===== src/rtl/spi_command_sequencer.sv =====
// Command sequencer for a register-access SPI engine: queues read/write commands,
// issues them one at a time, and returns one response per command with a timeout.
module spi_command_sequencer #(
  parameter int unsigned FIFO_DEPTH       = 4,
  parameter int unsigned NUMBER_OF_SLAVES = 2,
  parameter int unsigned TIMEOUT_CYCLES   = 1024
) (
  input  logic                        clk,
  input  logic                        reset_n,
  input  logic                        cmd_valid,
  output logic                        cmd_ready,
  input  logic                        cmd_write,
  input  logic [NUMBER_OF_SLAVES-1:0] cmd_slave,
  input  logic [7:0]                  cmd_addr,
  input  logic [7:0]                  cmd_data,
  output logic                        rsp_valid,
  input  logic                        rsp_ready,
  output logic [7:0]                  rsp_data,
  output logic                        rsp_error,
  output logic                        rsp_write,
  output logic                        spi_start,
  output logic                        spi_operation,
  output logic [NUMBER_OF_SLAVES-1:0] spi_slave,
  output logic [15:0]                 spi_outgoing_data,
  input  logic                        spi_end_of_transaction,
  input  logic [7:0]                  spi_incoming_data,
  output logic                        busy
);

  localparam int unsigned PTR_W   = (FIFO_DEPTH > 1) ? $clog2(FIFO_DEPTH) : 1;
  localparam int unsigned CNT_W   = $clog2(FIFO_DEPTH + 1);
  localparam int unsigned TO_W    = (TIMEOUT_CYCLES > 2) ? $clog2(TIMEOUT_CYCLES) : 1;
  // The start cycle counts toward the budget, so the last waiting cycle sees TIMEOUT_CYCLES-2.
  localparam int unsigned TO_LAST = TIMEOUT_CYCLES - 2;

  typedef struct packed {
    logic                        write;
    logic [NUMBER_OF_SLAVES-1:0] slave;
    logic [7:0]                  addr;
    logic [7:0]                  data;
  } cmd_t;

  typedef enum logic [2:0] {
    IDLE,
    ISSUE,
    WAIT_EOT,
    RESPOND,
    GAP
  } state_t;

  cmd_t             fifo_mem [FIFO_DEPTH];
  logic [PTR_W-1:0] wr_ptr;
  logic [PTR_W-1:0] rd_ptr;
  logic [CNT_W-1:0] count;
  logic [CNT_W-1:0] count_nxt;
  state_t           state;
  logic [TO_W-1:0]  timeout_cnt;
  logic             push_c;
  logic             pop_c;
  logic             busy_nxt;
  cmd_t             head;

  assign cmd_ready = (count != CNT_W'(FIFO_DEPTH));
  assign push_c    = cmd_valid && cmd_ready;
  assign pop_c     = (state == IDLE) && (count != '0) && !rsp_valid;
  assign head      = fifo_mem[rd_ptr];

  // Next occupancy and busy, so busy can be registered yet track state/count exactly.
  always_comb begin
    count_nxt = count;
    if (push_c && !pop_c) begin
      count_nxt = count + CNT_W'(1);
    end else if (pop_c && !push_c) begin
      count_nxt = count - CNT_W'(1);
    end
    busy_nxt = (count_nxt != '0) || pop_c || ((state != IDLE) && (state != GAP));
  end

  always_ff @(posedge clk) begin
    if (push_c) begin
      fifo_mem[wr_ptr] <= cmd_t'({cmd_write, cmd_slave, cmd_addr, cmd_data});
    end
  end

  always_ff @(posedge clk) begin
    if (!reset_n) begin
      wr_ptr <= '0;
      rd_ptr <= '0;
      count  <= '0;
    end else begin
      if (push_c) begin
        wr_ptr <= wr_ptr + PTR_W'(1);
      end
      if (pop_c) begin
        rd_ptr <= rd_ptr + PTR_W'(1);
      end
      count <= count_nxt;
    end
  end

  // Transaction FSM; every engine and response output is a register.
  always_ff @(posedge clk) begin
    if (!reset_n) begin
      state             <= IDLE;
      timeout_cnt       <= '0;
      spi_start         <= 1'b0;
      spi_operation     <= 1'b0;
      spi_slave         <= '0;
      spi_outgoing_data <= '0;
      rsp_valid         <= 1'b0;
      rsp_data          <= '0;
      rsp_error         <= 1'b0;
      rsp_write         <= 1'b0;
      busy              <= 1'b0;
    end else begin
      spi_start <= 1'b0;
      busy      <= busy_nxt;
      if (rsp_valid && rsp_ready) begin
        rsp_valid <= 1'b0;
      end
      case (state)
        IDLE: begin
          if (pop_c) begin
            spi_operation     <= head.write;
            spi_slave         <= head.slave;
            spi_outgoing_data <= {head.addr, head.write ? head.data : 8'h00};
            spi_start         <= 1'b1;
            state             <= ISSUE;
          end
        end
        ISSUE: begin
          timeout_cnt <= '0;
          state       <= WAIT_EOT;
        end
        WAIT_EOT: begin
          if (spi_end_of_transaction) begin
            rsp_data  <= spi_operation ? 8'h00 : spi_incoming_data;
            rsp_error <= 1'b0;
            rsp_write <= spi_operation;
            rsp_valid <= 1'b1;
            state     <= RESPOND;
          end else if (timeout_cnt == TO_W'(TO_LAST)) begin
            rsp_data  <= 8'h00;
            rsp_error <= 1'b1;
            rsp_write <= spi_operation;
            rsp_valid <= 1'b1;
            state     <= RESPOND;
          end else begin
            timeout_cnt <= timeout_cnt + TO_W'(1);
          end
        end
        RESPOND: begin
          state <= GAP;
        end
        GAP: begin
          state <= IDLE;
        end
        default: begin
          state <= IDLE;
        end
      endcase
    end
  end

endmodule


===== config.mk =====
export PLATFORM = asap7
export DESIGN_NAME = spi_command_sequencer
export DESIGN_NICKNAME = d
export VERILOG_FILES = /design/src/rtl/spi_command_sequencer.sv
export SDC_FILE = /design/constraint.sdc
export NUM_CORES = 1
export LEC_CHECK = 0
export BUFFER_PORTS_ARGS = -buffer_cell BUFx2_ASAP7_75t_R
export CAP_MARGIN = 20
export CORE_MARGIN = 2.5
export CORE_UTILIZATION = 51
export CORNER = WC
export CTS_CLUSTER_SIZE = 25
export DETAILED_ROUTE_END_ITERATION = 6
export GPL_ROUTABILITY_DRIVEN = 0
export GPL_TIMING_DRIVEN = 0
export HOLD_SLACK_MARGIN = 15.0
export PLACE_DENSITY = 0.72
export SLEW_MARGIN = 20
export SYNTH_ARGS = -nofsm -noshare
export SYNTH_HDL_FRONTEND = slang
export SYNTH_SLANG_ARGS = --single-unit
export TNS_END_PERCENT = 50

===== constraint.sdc =====
# times in ps, capacitances in fF
create_clock -name clk -period 480 [get_ports clk]
set_input_delay 48 -clock clk [delete_from_list [all_inputs] [get_ports clk]]
set_output_delay 48 -clock clk [all_outputs]
set_load 1 [all_outputs]

* Word level (Yosys, flattened, before mapping)
Memory sizes are Yosys's and may differ from the RTL's. A register that Yosys moved wholly into a read port is not among the register bits.
Cells that the tools add are included.
** Word-level totals
- Register bits :: 52
- RAM bits :: 76
- Bits of input ports :: 32
- Output and inout port bits :: 33
- Logic and storage cells :: 79
- Memories :: 1
** Cells by class
- Add/sub/neg operators :: 5
- Equality and inequality tests :: 10
- Multiplexer cells :: 26
- Reduce and logical (&&, ||, !) cells :: 23
** Memories
- fifo_mem :: words 4, width 19, rd ports 1, clocked after Yosys merged registers in 1, wr ports 1, line 51 : cmd_t fifo_mem [FIFO_DEPTH];
** Operator list (number)
- 8-bit two-way mux :: 4
- 10-bit two-way mux :: 2
- 10-bit one-hot mux with 2 select lines :: 1
- 3-bit two-way mux :: 5
- 3-bit one-hot mux with 4 select lines :: 1
- 1-bit two-way mux :: 11
- 10-bit by 1-bit adder with 10-bit output (second input constant) :: 1
- 10-bit equality test (second input constant) :: 1
- 3-bit != test (second input constant) :: 3
- 3-bit nonzero test :: 3
- 2-bit AND reduction :: 4
- 1-bit logical AND :: 7
- 3-bit by 2-bit equality test with 1-bit output (second input constant) :: 2
- 2-bit != test (second input constant) :: 3
- 2-bit by 1-bit adder with 2-bit output (second input constant) :: 2
- 2-bit two-way mux :: 2
- 2-bit nonzero test :: 2
- 3-bit by 1-bit adder with 3-bit output (second input constant) :: 1
- 3-bit by 1-bit equality test with 1-bit output (second input constant) :: 1
- 1-bit logical NOT :: 3
- 3-bit logical NOT :: 1
- 3-bit AND reduction :: 1
- 3-bit by 1-bit subtractor with 3-bit output (second input constant) :: 1
- 1-bit logical OR :: 2

* Logic depth before layout (Yosys ltp)
Gate-level depths: netlist of the first run.
- Depth after elaboration :: 9
- Gate-level depth with buffers :: 8
- Gate-level depth less buffers :: 5

* Worst setup path after synthesis of the first run
No wires, ideal clock.
- Path kind :: flip-flop to flip-flop
- Start :: register timeout_cnt[5]
- End :: register rsp_write
- Library setup time :: 7.9 ps
- Arrival :: 412.4 ps
- Data required time :: 472.1 ps
- Setup slack :: 59.7 ps
- Stages on the path, launching flop included :: 7
- Buffers on the path :: 2
- Clock period less this slack :: 420.3 ps
- Path through :: DFFHQNx1 -> OR3x1 -> OR5x1 -> AO21x1 -> BUFx6f -> OA211x2 -> BUFx6f
** On the way
- Word-level cells in the longest chain between the ends :: 3
** Ends and longest elaborated chain
- from (decl) :: line 57 : logic [TO_W-1:0] timeout_cnt;
- from (signal assigned) :: line 149 : timeout_cnt <= timeout_cnt + TO_W'(1);
- 10-bit equality test :: line 142 : end else if (timeout_cnt == TO_W'(TO_LAST)) begin
- 2-bit nonzero test (no source line)
- 2-bit AND reduction (no source line)
- to (signal assigned) :: line 139 : rsp_write <= spi_operation;
- to (signal assigned) :: line 145 : rsp_write <= spi_operation;
- to (decl) :: line 20 : output logic rsp_write,
No other way between the ends.
A chain may end at the register's enable or synchronous reset.

* Worst setup path after layout of the first run
- Start :: register count[1]
- End :: memory fifo_mem[1][1] (netlist name)
** On the way
- Word-level cells in the longest chain between the ends :: 4
** Ends and longest elaborated chain
- from (decl) :: line 54 : logic [CNT_W-1:0] count;
- from (signal assigned) :: line 97 : count <= count_nxt;
- 3-bit != test :: line 63 : assign cmd_ready = (count != CNT_W'(FIFO_DEPTH));
- 1-bit logical AND :: line 64 : assign push_c = cmd_valid && cmd_ready;
- 1-bit two-way mux :: line 80 : if (push_c) begin
- 1-bit two-way mux (implied by the code) :: line 81 : fifo_mem[wr_ptr] <= cmd_t'({cmd_write, cmd_slave, cmd_addr, cmd_data});
- to (decl) :: line 51
No other way between the ends.

==> reports/qor.txt, run 1 <==
Max Clk Rate: 2170 MHz
final setup TNS: 0 ps
hold path depth: 4
Die ar.: 321 sq um
Worst Setup Path Type: flip-flop to flip-flop
Clock Sinks: 130
pre-CTS WS: 32.0 ps
most frequent cell on the critical path: BUFx2
I/O Pins: 65
Post-DRT Antenna Nets: 0
Max IR drop VDD: 0.00266 V
Net count, final: 890
RSZ-0062 raised after global routing: no
final worst slack: 19.5 ps
Post-synth ARST share: 0%
max-slew violations: 0
mean post-synth cell area: 0.125 sq um
First-pass DRT Iterations: 4
fillcell total: 812
WL final: 1950 um
starting density of the core: 52.2%
dpl hpwl: 1340 um
Setup Buffers After CTS: 0
Netlist Area Pre-Place: 85.2 sq um
grt ovf: 0
post_cts resized: 0
cells after synthesis: 683
min-delay src: cmd_slave[0]
Seq cells post-synth: 130
Hold Path Sink: fifo_mem[1][16]
Cell Rows: 47
RR Endpoint: fifo_mem[1][1]
CP max-delay cell: DFFHQNx1
hold buffer count at cts: 84
CP Cell Sequence: BUFx4f > NAND2x1 > OA211x2 > AND2x2 > BUFx3 > BUFx2 > AO21x1 > BUFx2
Via density: 6.91
leak pwr: 1360 nW
final critical-path share of the clock period: 95.9%
Tot GR Track Use: 7.29%
status: completed
area share of the largest cell type after synthesis: 44.5%
Arr. time, crit path: 562 ps
diode count: 0
share of cells above drive strength 1: 42.4%
sequential fraction of the synthesis area: 44.5%
Distinct cells, synth: 25
Post-Place Cells: 840
Final Hold Vio Count: 0
largest net degree at the start of global routing: 17
# port buffers: 63
Die Ht: 17.9 um
fin area: 105 sq um
Synthesized Nets: 715
ranking of synthesized cells by area: DFFHQNx1 (44%), OA211x2 (8.4%), AO21x1 (8.2%)
CP peak stage delay: 78 ps
CTS Buffer Depth: 2
FF-to-FF Start: count[1]
synthesis warning total: 1
endpoint class of the critical path: flip-flop
FF/Latch Area: 37.9 sq um
vias in the first global route: 6128
first-pass GRT wire length: 3030 um
footprint of the multi-input gates: 38.5 sq um
CP required: 582 ps
CORE AREA: 163 sq um
PwrDens: 8330 mW/mm^2
CP max FO: 10
Die W: 17.9 um
H-tree depth: 4
post-synth top area cell: DFFHQNx1
worst min path class: primary input to flip-flop
vias: 6667
critical path startpoint category: flip-flop
Worst-Margin Slew: 149 ps
final std cells w/o fill: 965
Synth Flop Type: DFFHQNx1
worst r2r path cells: 8
Post-DP Area: 92.5 sq um
Initial DRC Count: 153
r2r setup slk: 19 ps
Routed WL per cell: 2.02 um
area grow syn2layout: 23.4%
CTS buffer count: 17
Reg clk slew, reported paths: 22 ps
worst skew pair latency: 124 ps
maximum capacitance violations: 0
CTS tree: built
root buffer selected by CTS: BUFx4
slew margin rel.: 53.5%
PnR Total Power: 0.876 mW
final setup fails: 0
Residual DRC: 0
Layout Skew: 9.43 ps
minimum clock period: 461 ps
cells by family after synthesis:
group                  Yosys count  synth area share [%]
XOR/XNOR                         6                  1.13
flip-flops                     130                  44.5
AND/OR/NAND/NOR                216                  22.9
buffers and inverters          153                  10.3
AO/OA/AOI/OAI                  178                  21.1
area by class of cell:
cell class,count,area share [%]
flip-flops and latches,130,36.0
inverters,91,3.78
multi-input cells,400,36.6
well taps,94,2.61
repair buffers,156,10.8
clock buffers,29,5.34
clock inverters,3,0.236
plain buffers,62,4.56
synth_stat cells, types with 3 or more instances:
library cell,n
NOR2x1,33
OAI21x1,3
OA211x2,61
AND2x2,17
DFFHQNx1,130
XNOR2x2,5
AND5x1,5
INVx1,91
OR3x1,19
AOI21x1,5
AND4x1,14
BUFx2,55
AND3x1,58
OR2x2,6
BUFx3,3
OA21x2,29
NAND2x1,57
AO21x1,80
worst max-delay path: cells and delay by family (launching register included):
| kind | cells | cell delay [ps] |
|---|---|---|
| buffers and inverters | 4 | 179 |
| AO/OA/AOI/OAI | 2 | 103 |
| flip-flops | 1 | 78 |
| AND/OR/NAND/NOR | 2 | 75 |
placed cells by master (no fill, tap or decap):
master    count
AOI21x1       5
NAND2x1      57
XOR2x2        1
BUFx2       213
NAND3x1       1
BUFx6f        2
INVx1        91
XNOR2x2       5
OA21x2       29
OR5x1         2
AND2x2       17
INVx5         1
DFFHQNx1    130
OR4x1         2
OAI21x1       3
OA211x2      61
AND3x1       58
BUFx4f        4
AND4x1       14
AO21x1       80
OR2x2         6
AND5x1        5
NOR2x1       33
NOR3x1        2
BUFx3         3
BUFx4         1
OR3x1        19
BUFx10       23
BUFx24        1
INVx3         2
through the flow:
stage	hold slack (ps)	utilization, %
finish	18.7	64.5
global route	15.5	64.5
CTS	15.2	64.1
detailed placement	78.8	56.7
global placement	76.9	56.7
floorplan	60.7	-
flip-flops by register name, summed over array words and instances, names as in the netlist, named ones only:
| signal | flops |
|---|---|
| spi_start | 1 |
| rsp_valid | 1 |
| rsp_data | 8 |
| fifo_mem | 76 |
| spi_outgoing_data | 16 |
| spi_operation | 1 |
| rd_ptr | 2 |
| rsp_error | 1 |
| timeout_cnt | 10 |
| rsp_write | 1 |
| count | 3 |
| busy | 1 |
| wr_ptr | 2 |
| state | 3 |
| spi_slave | 2 |
report_power, final:
group          internal, mW  switching [mW]
Clock                 0.190          0.0985
Combinational         0.121           0.103
Sequential            0.338          0.0241
routing by layer:
metal / vias to the layer above / wire [um] / global-route usage, %
M1: 2629 / - / -
M2: 3534 / 744 / 16.0
M3: 444 / 944 / 15.0
M4: 60 / 202 / 2.26
M5: 0 / 55 / 1.95
M6: 0 / 0 / 0
M7: - / 0 / 0
how the worst max path moves through the flow:
stage	startpoint	end	cells past startpoint
floorplan	timeout_cnt[5]	rsp_write	6
global placement	state[2]	spi_outgoing_data[8]	7
detailed placement	timeout_cnt[5]	rsp_error	5
CTS	count[1]	fifo_mem[1][6]	9
global route	count[1]	fifo_mem[1][6]	8
finish	count[1]	fifo_mem[1][1]	8
Note: power is estimated with default switching activity, not from simulation.
==> run 2: changes to the inputs <==
--- a/config.mk
+++ b/config.mk
@@ -16,5 +16,5 @@
 export GPL_TIMING_DRIVEN = 0
 export HOLD_SLACK_MARGIN = 15.0
-export PLACE_DENSITY = 0.72
+export PLACE_DENSITY_LB_ADDON = 0.15
 export SLEW_MARGIN = 20
 export SYNTH_ARGS = -nofsm -noshare
==> constraint.sdc (replaced) <==
# times in ps, capacitances in fF
create_clock -name clk -period 480 [get_ports clk]
set_input_delay 24 -clock clk [delete_from_list [all_inputs] [get_ports clk]]
set_output_delay 24 -clock clk [all_outputs]
set_load 1 [all_outputs]
==> run 2 against run 1 <==
Effect of this change: via count grew 0.81%; routed wire length grew 0.98%; sequential power is essentially flat; highest routed layer unchanged; combinational power grew 2%; maximum frequency shrank 1.2%; clock-buffer cell count shrank 3; critical endpoint is now rsp_data[6]; critical path depth shrank 1; clock skew shrank 0.98 ps.
==> reports/qor.txt, run 2 (synthesis results as in run 1) <==
worst min path class: primary input to flip-flop
root buffer selected by CTS: BUFx4
pre-CTS WS: 33.0 ps
Fin Hold WS: 18.5 ps
fillcell total: 861
CTS tree: built
post_cts resized: 0
maximum capacitance violations: 0
RSZ-0062 raised after global routing: no
CORE AREA: 163 sq um
hold buffer count at cts: 117
dpl hpwl: 1320 um
CP Cell Sequence: OR3x1 > OR5x1 > AO21x1 > BUFx6f > AND3x1 > AO21x1 > BUFx2
largest reg by FF count: fifo_mem
Cell Rows: 47
vias: 6721
diode count: 0
Max Clk Rate: 2150 MHz
Max IR drop VDD: 0.00313 V
Worst Setup Path Type: flip-flop to flip-flop
Reg clk slew, reported paths: 23 ps
Layout Skew: 8.46 ps
I/O Pins: 65
area grow syn2layout: 26.3%
leak pwr: 1410 nW
CP peak stage delay: 101 ps
Die ar.: 321 sq um
most common cell after layout, fill and taps aside: BUFx2
PwrDens: 8470 mW/mm^2
Crit path buffers/inverters: 2
CTS Buffer Depth: 2
CP required: 594 ps
final worst slack: 13.9 ps
First-pass DRT Iterations: 4
max reg flops: 76
first-pass GRT wire length: 3080 um
minimum clock period: 466 ps
Tot GR Track Use: 7.36%
Post-DRT Antenna Nets: 0
Net count, final: 914
FF/Latch Area: 37.9 sq um
CP max-delay cell: DFFHQNx1
PnR Total Power: 0.911 mW
max-slew violations: 0
CTS buffer count: 17
H-tree depth: 4
most frequent cell on the critical path: AO21x1
Residual DRC: 0
largest net degree at the start of global routing: 17
Arr. time, crit path: 580 ps
share of cells above drive strength 1: 43.9%
Post-Place Cells: 840
endpoint class of the critical path: flip-flop
Worst-Margin Slew: 149 ps
footprint of the multi-input gates: 38.5 sq um
final critical-path share of the clock period: 97.1%
vias in the first global route: 6327
WL final: 1970 um
final setup TNS: 0 ps
status: completed
crit-path leading delay family: simple AND/OR/NAND/NOR gates
final std cells w/o fill: 989
Routed WL per cell: 1.99 um
Final Hold Vio Count: 0
highest-count cells in the layout ignoring fill and taps: BUFx2 (235), DFFHQNx1 (130), INVx1 (91)
Die W: 17.9 um
Via density: 6.80
Clock Sinks: 130
Initial DRC Count: 188
CP max FO: 10
Setup Buffers After CTS: 0
starting density of the core: 52.2%
largest registers: fifo_mem (76), spi_outgoing_data (16), timeout_cnt (10)
Die Ht: 17.9 um
# port buffers: 63
critical path startpoint category: flip-flop
worst skew pair latency: 123 ps
grt ovf: 0
slew margin rel.: 53.4%
final setup fails: 0
==> run 2: final timing paths <==
kind | startpoint | to | slack (ps) | cells past startpoint
worst max-delay path | timeout_cnt[5] | rsp_data[6] | 14 | 7
worst min-delay path | cmd_addr[0] | fifo_mem[0][8] | 18 | 5
worst max register to register | timeout_cnt[5] | rsp_data[6] | 14 | 7
worst min register to register | timeout_cnt[7] | timeout_cnt[7] | 80 | 1
==> run 2: report_power, final <==
| part | switching, mW | internal (mW) | leakage (nW) |
|---|---|---|---|
| Combinational | 0.104 | 0.125 | 908 |
| Sequential | 0.0241 | 0.338 | 367 |
| Clock | 0.104 | 0.215 | 136 |
| Total | 0.233 | 0.677 | 1410 |
==> run 2: layout make-up <==
cell class / count / area share (%)
Buffer: 62 / 4.46
Clock buffer: 26 / 5.62
Clock inverter: 6 / 0.461
Inverter: 91 / 3.70
Multi-Input combinational cell: 400 / 35.8
Sequential cell: 130 / 35.2
Tap cell: 94 / 2.55
Timing Repair Buffer: 180 / 12.2
==> run 2: stage by stage <==
stage                     area [sq um]  util, %
final                              108     66.0
after global routing               108     66.0
after CTS                          108     66.0
after detailed placement          92.5     56.7
after global placement            92.5     56.7
after floorplan                   85.2        -
==> run 2: layer usage <==
metal / global-route usage [%] / wire length, um / vias up
M1: - / - / 2677
M2: 16.2 / 775 / 3602
M3: 15.1 / 958 / 384
M4: 2.31 / 185 / 58
M5: 1.81 / 45 / 0
M6: 0 / 0 / 0
M7: 0 / 0 / -
==> run 2: worst min-delay path: cells and delay by family <==
kind / cells / cell delay (ps)
buffers and inverters: 4 / 106
AO/OA/AOI/OAI: 1 / 32
==> run 3: changes to the inputs <==
- clock period: 480 -> 552 ps (I/O delays scaled with it)
==> run 3 against run 2 <==
Effect of this change: maximum frequency decreased by 4.0%; clock power decreased by 13%; clock-buffer cell count unchanged; design area about the same; power decreased by 13%; highest routed layer unchanged.
==> reports/qor.txt, run 3 (synthesis results as in run 1) <==
status: completed
CTS tree: built
Worst-Margin Slew: 149 ps
maximum capacitance violations: 0
diode count: 0
Die ar.: 321 sq um
Pint: 0.589 mW
largest reg by FF count: fifo_mem
Die W: 17.9 um
CP Cell Sequence: OR3x1 > OR5x1 > AO21x1 > BUFx6f > OA21x2 > BUFx2 > NOR2x1 > BUFx2
largest net degree at the start of global routing: 17
starting density of the core: 52.2%
H-tree depth: 4
CTS buffer count: 17
final setup fails: 0
Reg clk slew, reported paths: 23 ps
Sw Ratio: 25.5%
RSZ-0062 raised after global routing: no
max-slew violations: 0
Worst Setup Path Type: flip-flop to flip-flop
Net count, final: 913
CTS Buffer Depth: 2
Arr. time, crit path: 586 ps
final std cells w/o fill: 988
Layout Skew: 8.15 ps
Fin Hold WS: 22.3 ps
most common cell after layout, fill and taps aside: BUFx2
M4 WL: 187 um
Cell Rows: 47
Die Ht: 17.9 um
I/O Pins: 65
pre-CTS WS: 105 ps
Residual DRC: 0
highest-count cells in the layout ignoring fill and taps: BUFx2 (234), DFFHQNx1 (130), INVx1 (91)
CP required: 652 ps
Via density: 6.84
Final Hold Vio Count: 0
vias in the first global route: 6316
endpoint class of the critical path: flip-flop
PnR Total Power: 0.793 mW
vias: 6754
minimum clock period: 486 ps
CORE AREA: 163 sq um
# port buffers: 63
final critical-path share of the clock period: 88.0%
grt ovf: 0
Routed WL per cell: 1.99 um
worst skew pair latency: 123 ps
M3 WL: 958 um
First-pass DRT Iterations: 4
final setup TNS: 0 ps
Reg power frac: 39.7%
dpl hpwl: 1320 um
Setup Buffers After CTS: 0
area grow syn2layout: 26.2%
Tot GR Track Use: 7.34%
share of cells above drive strength 1: 43.8%
Initial DRC Count: 175
CP max FO: 10
Post-Place Cells: 840
root buffer selected by CTS: BUFx4
WL final: 1970 um
leak pwr: 1410 nW
max reg flops: 76
M2 WL: 774 um
post_cts resized: 0
Post-DRT Antenna Nets: 0
critical path startpoint category: flip-flop
CP peak stage delay: 101 ps
largest registers: fifo_mem (76), spi_outgoing_data (16), timeout_cnt (10)
most frequent cell on the critical path: BUFx2
PwrDens: 7370 mW/mm^2
sw power: 0.202 mW
worst min path class: primary input to flip-flop
Clock Sinks: 130
Comb power frac: 25.2%
Max Clk Rate: 2060 MHz
CP max-delay cell: DFFHQNx1
first-pass GRT wire length: 3080 um
slew margin rel.: 53.5%
Clk pwr share: 35.0%
final worst slack: 66.4 ps
Max IR drop VDD: 0.00272 V
==> run 3: cell types whose count changed in the layout (fill, tap and decap cells not counted), sizes merged <==
cell,delta
BUF,-1
==> run 3: worst max-delay path, delay by kind of cell, from the launching register on <==
kind	cells	cell delay (ps)
buffers and inverters	3	93
AO/OA/AOI/OAI	2	81
flip-flops	1	101
AND/OR/NAND/NOR	3	187
==> run 3: power by group through the flow <==
| stage | combinational [mW] | sequential, mW | clock (mW) |
|---|---|---|---|
| after global routing | 0.210 | 0.317 | 0.288 |
| after global placement | 0.180 | 0.322 | 0 |
| after detailed placement | 0.183 | 0.322 | 0 |
| final | 0.200 | 0.315 | 0.278 |
| after floorplan | 0.150 | 0.320 | 0 |
| after CTS | 0.199 | 0.315 | 0.279 |
==> run 3: worst paths after layout <==
| kind | slack, ps | end | cells past startpoint | startpoint |
|---|---|---|---|---|
| max | 66 | rsp_valid | 8 | timeout_cnt[5] |
| min | 22 | fifo_mem[0][8] | 5 | cmd_addr[0] |
| max reg2reg | 66 | rsp_valid | 8 | timeout_cnt[5] |
| min reg2reg | 80 | timeout_cnt[7] | 1 | timeout_cnt[7] |
==> run 3: cell type report <==
| class | instances | area (sq um) |
|---|---|---|
| fill | 861 | 55.5 |
| tap | 94 | 2.74 |
| sequential | 130 | 37.9 |
| clock inverter | 6 | 0.496 |
| inverter | 91 | 3.98 |
| clock buffer | 26 | 6.05 |
| timing repair buffer | 179 | 13.0 |
| buffer | 62 | 4.80 |
| multi-input combinational | 400 | 38.5 |
==> run 3: stage by stage <==
stage,utilization (%),area [sq um]
4_1_cts,65.9,108
2_1_floorplan,-,85.2
5_1_grt,65.9,108
6_report,65.9,108
3_5_place_dp,56.7,92.5
3_3_place_gp,56.7,92.5
==> run 3: layer usage <==
| metal | GRT usage [%] | part of all wire (%) | up-vias |
|---|---|---|---|
| M7 | 0 | 0 | - |
| M6 | 0 | 0 | 0 |
| M5 | 1.81 | 2.3 | 0 |
| M4 | 2.31 | 9.5 | 56 |
| M3 | 15.1 | 49 | 382 |
| M2 | 16.2 | 39 | 3641 |
| M1 | - | - | 2675 |
==> run 3: repair_timing <==
item	in CTS	in global routing
setup endpoints to repair	0	0
hold buffers	116	0
hold endpoints to repair	87	0
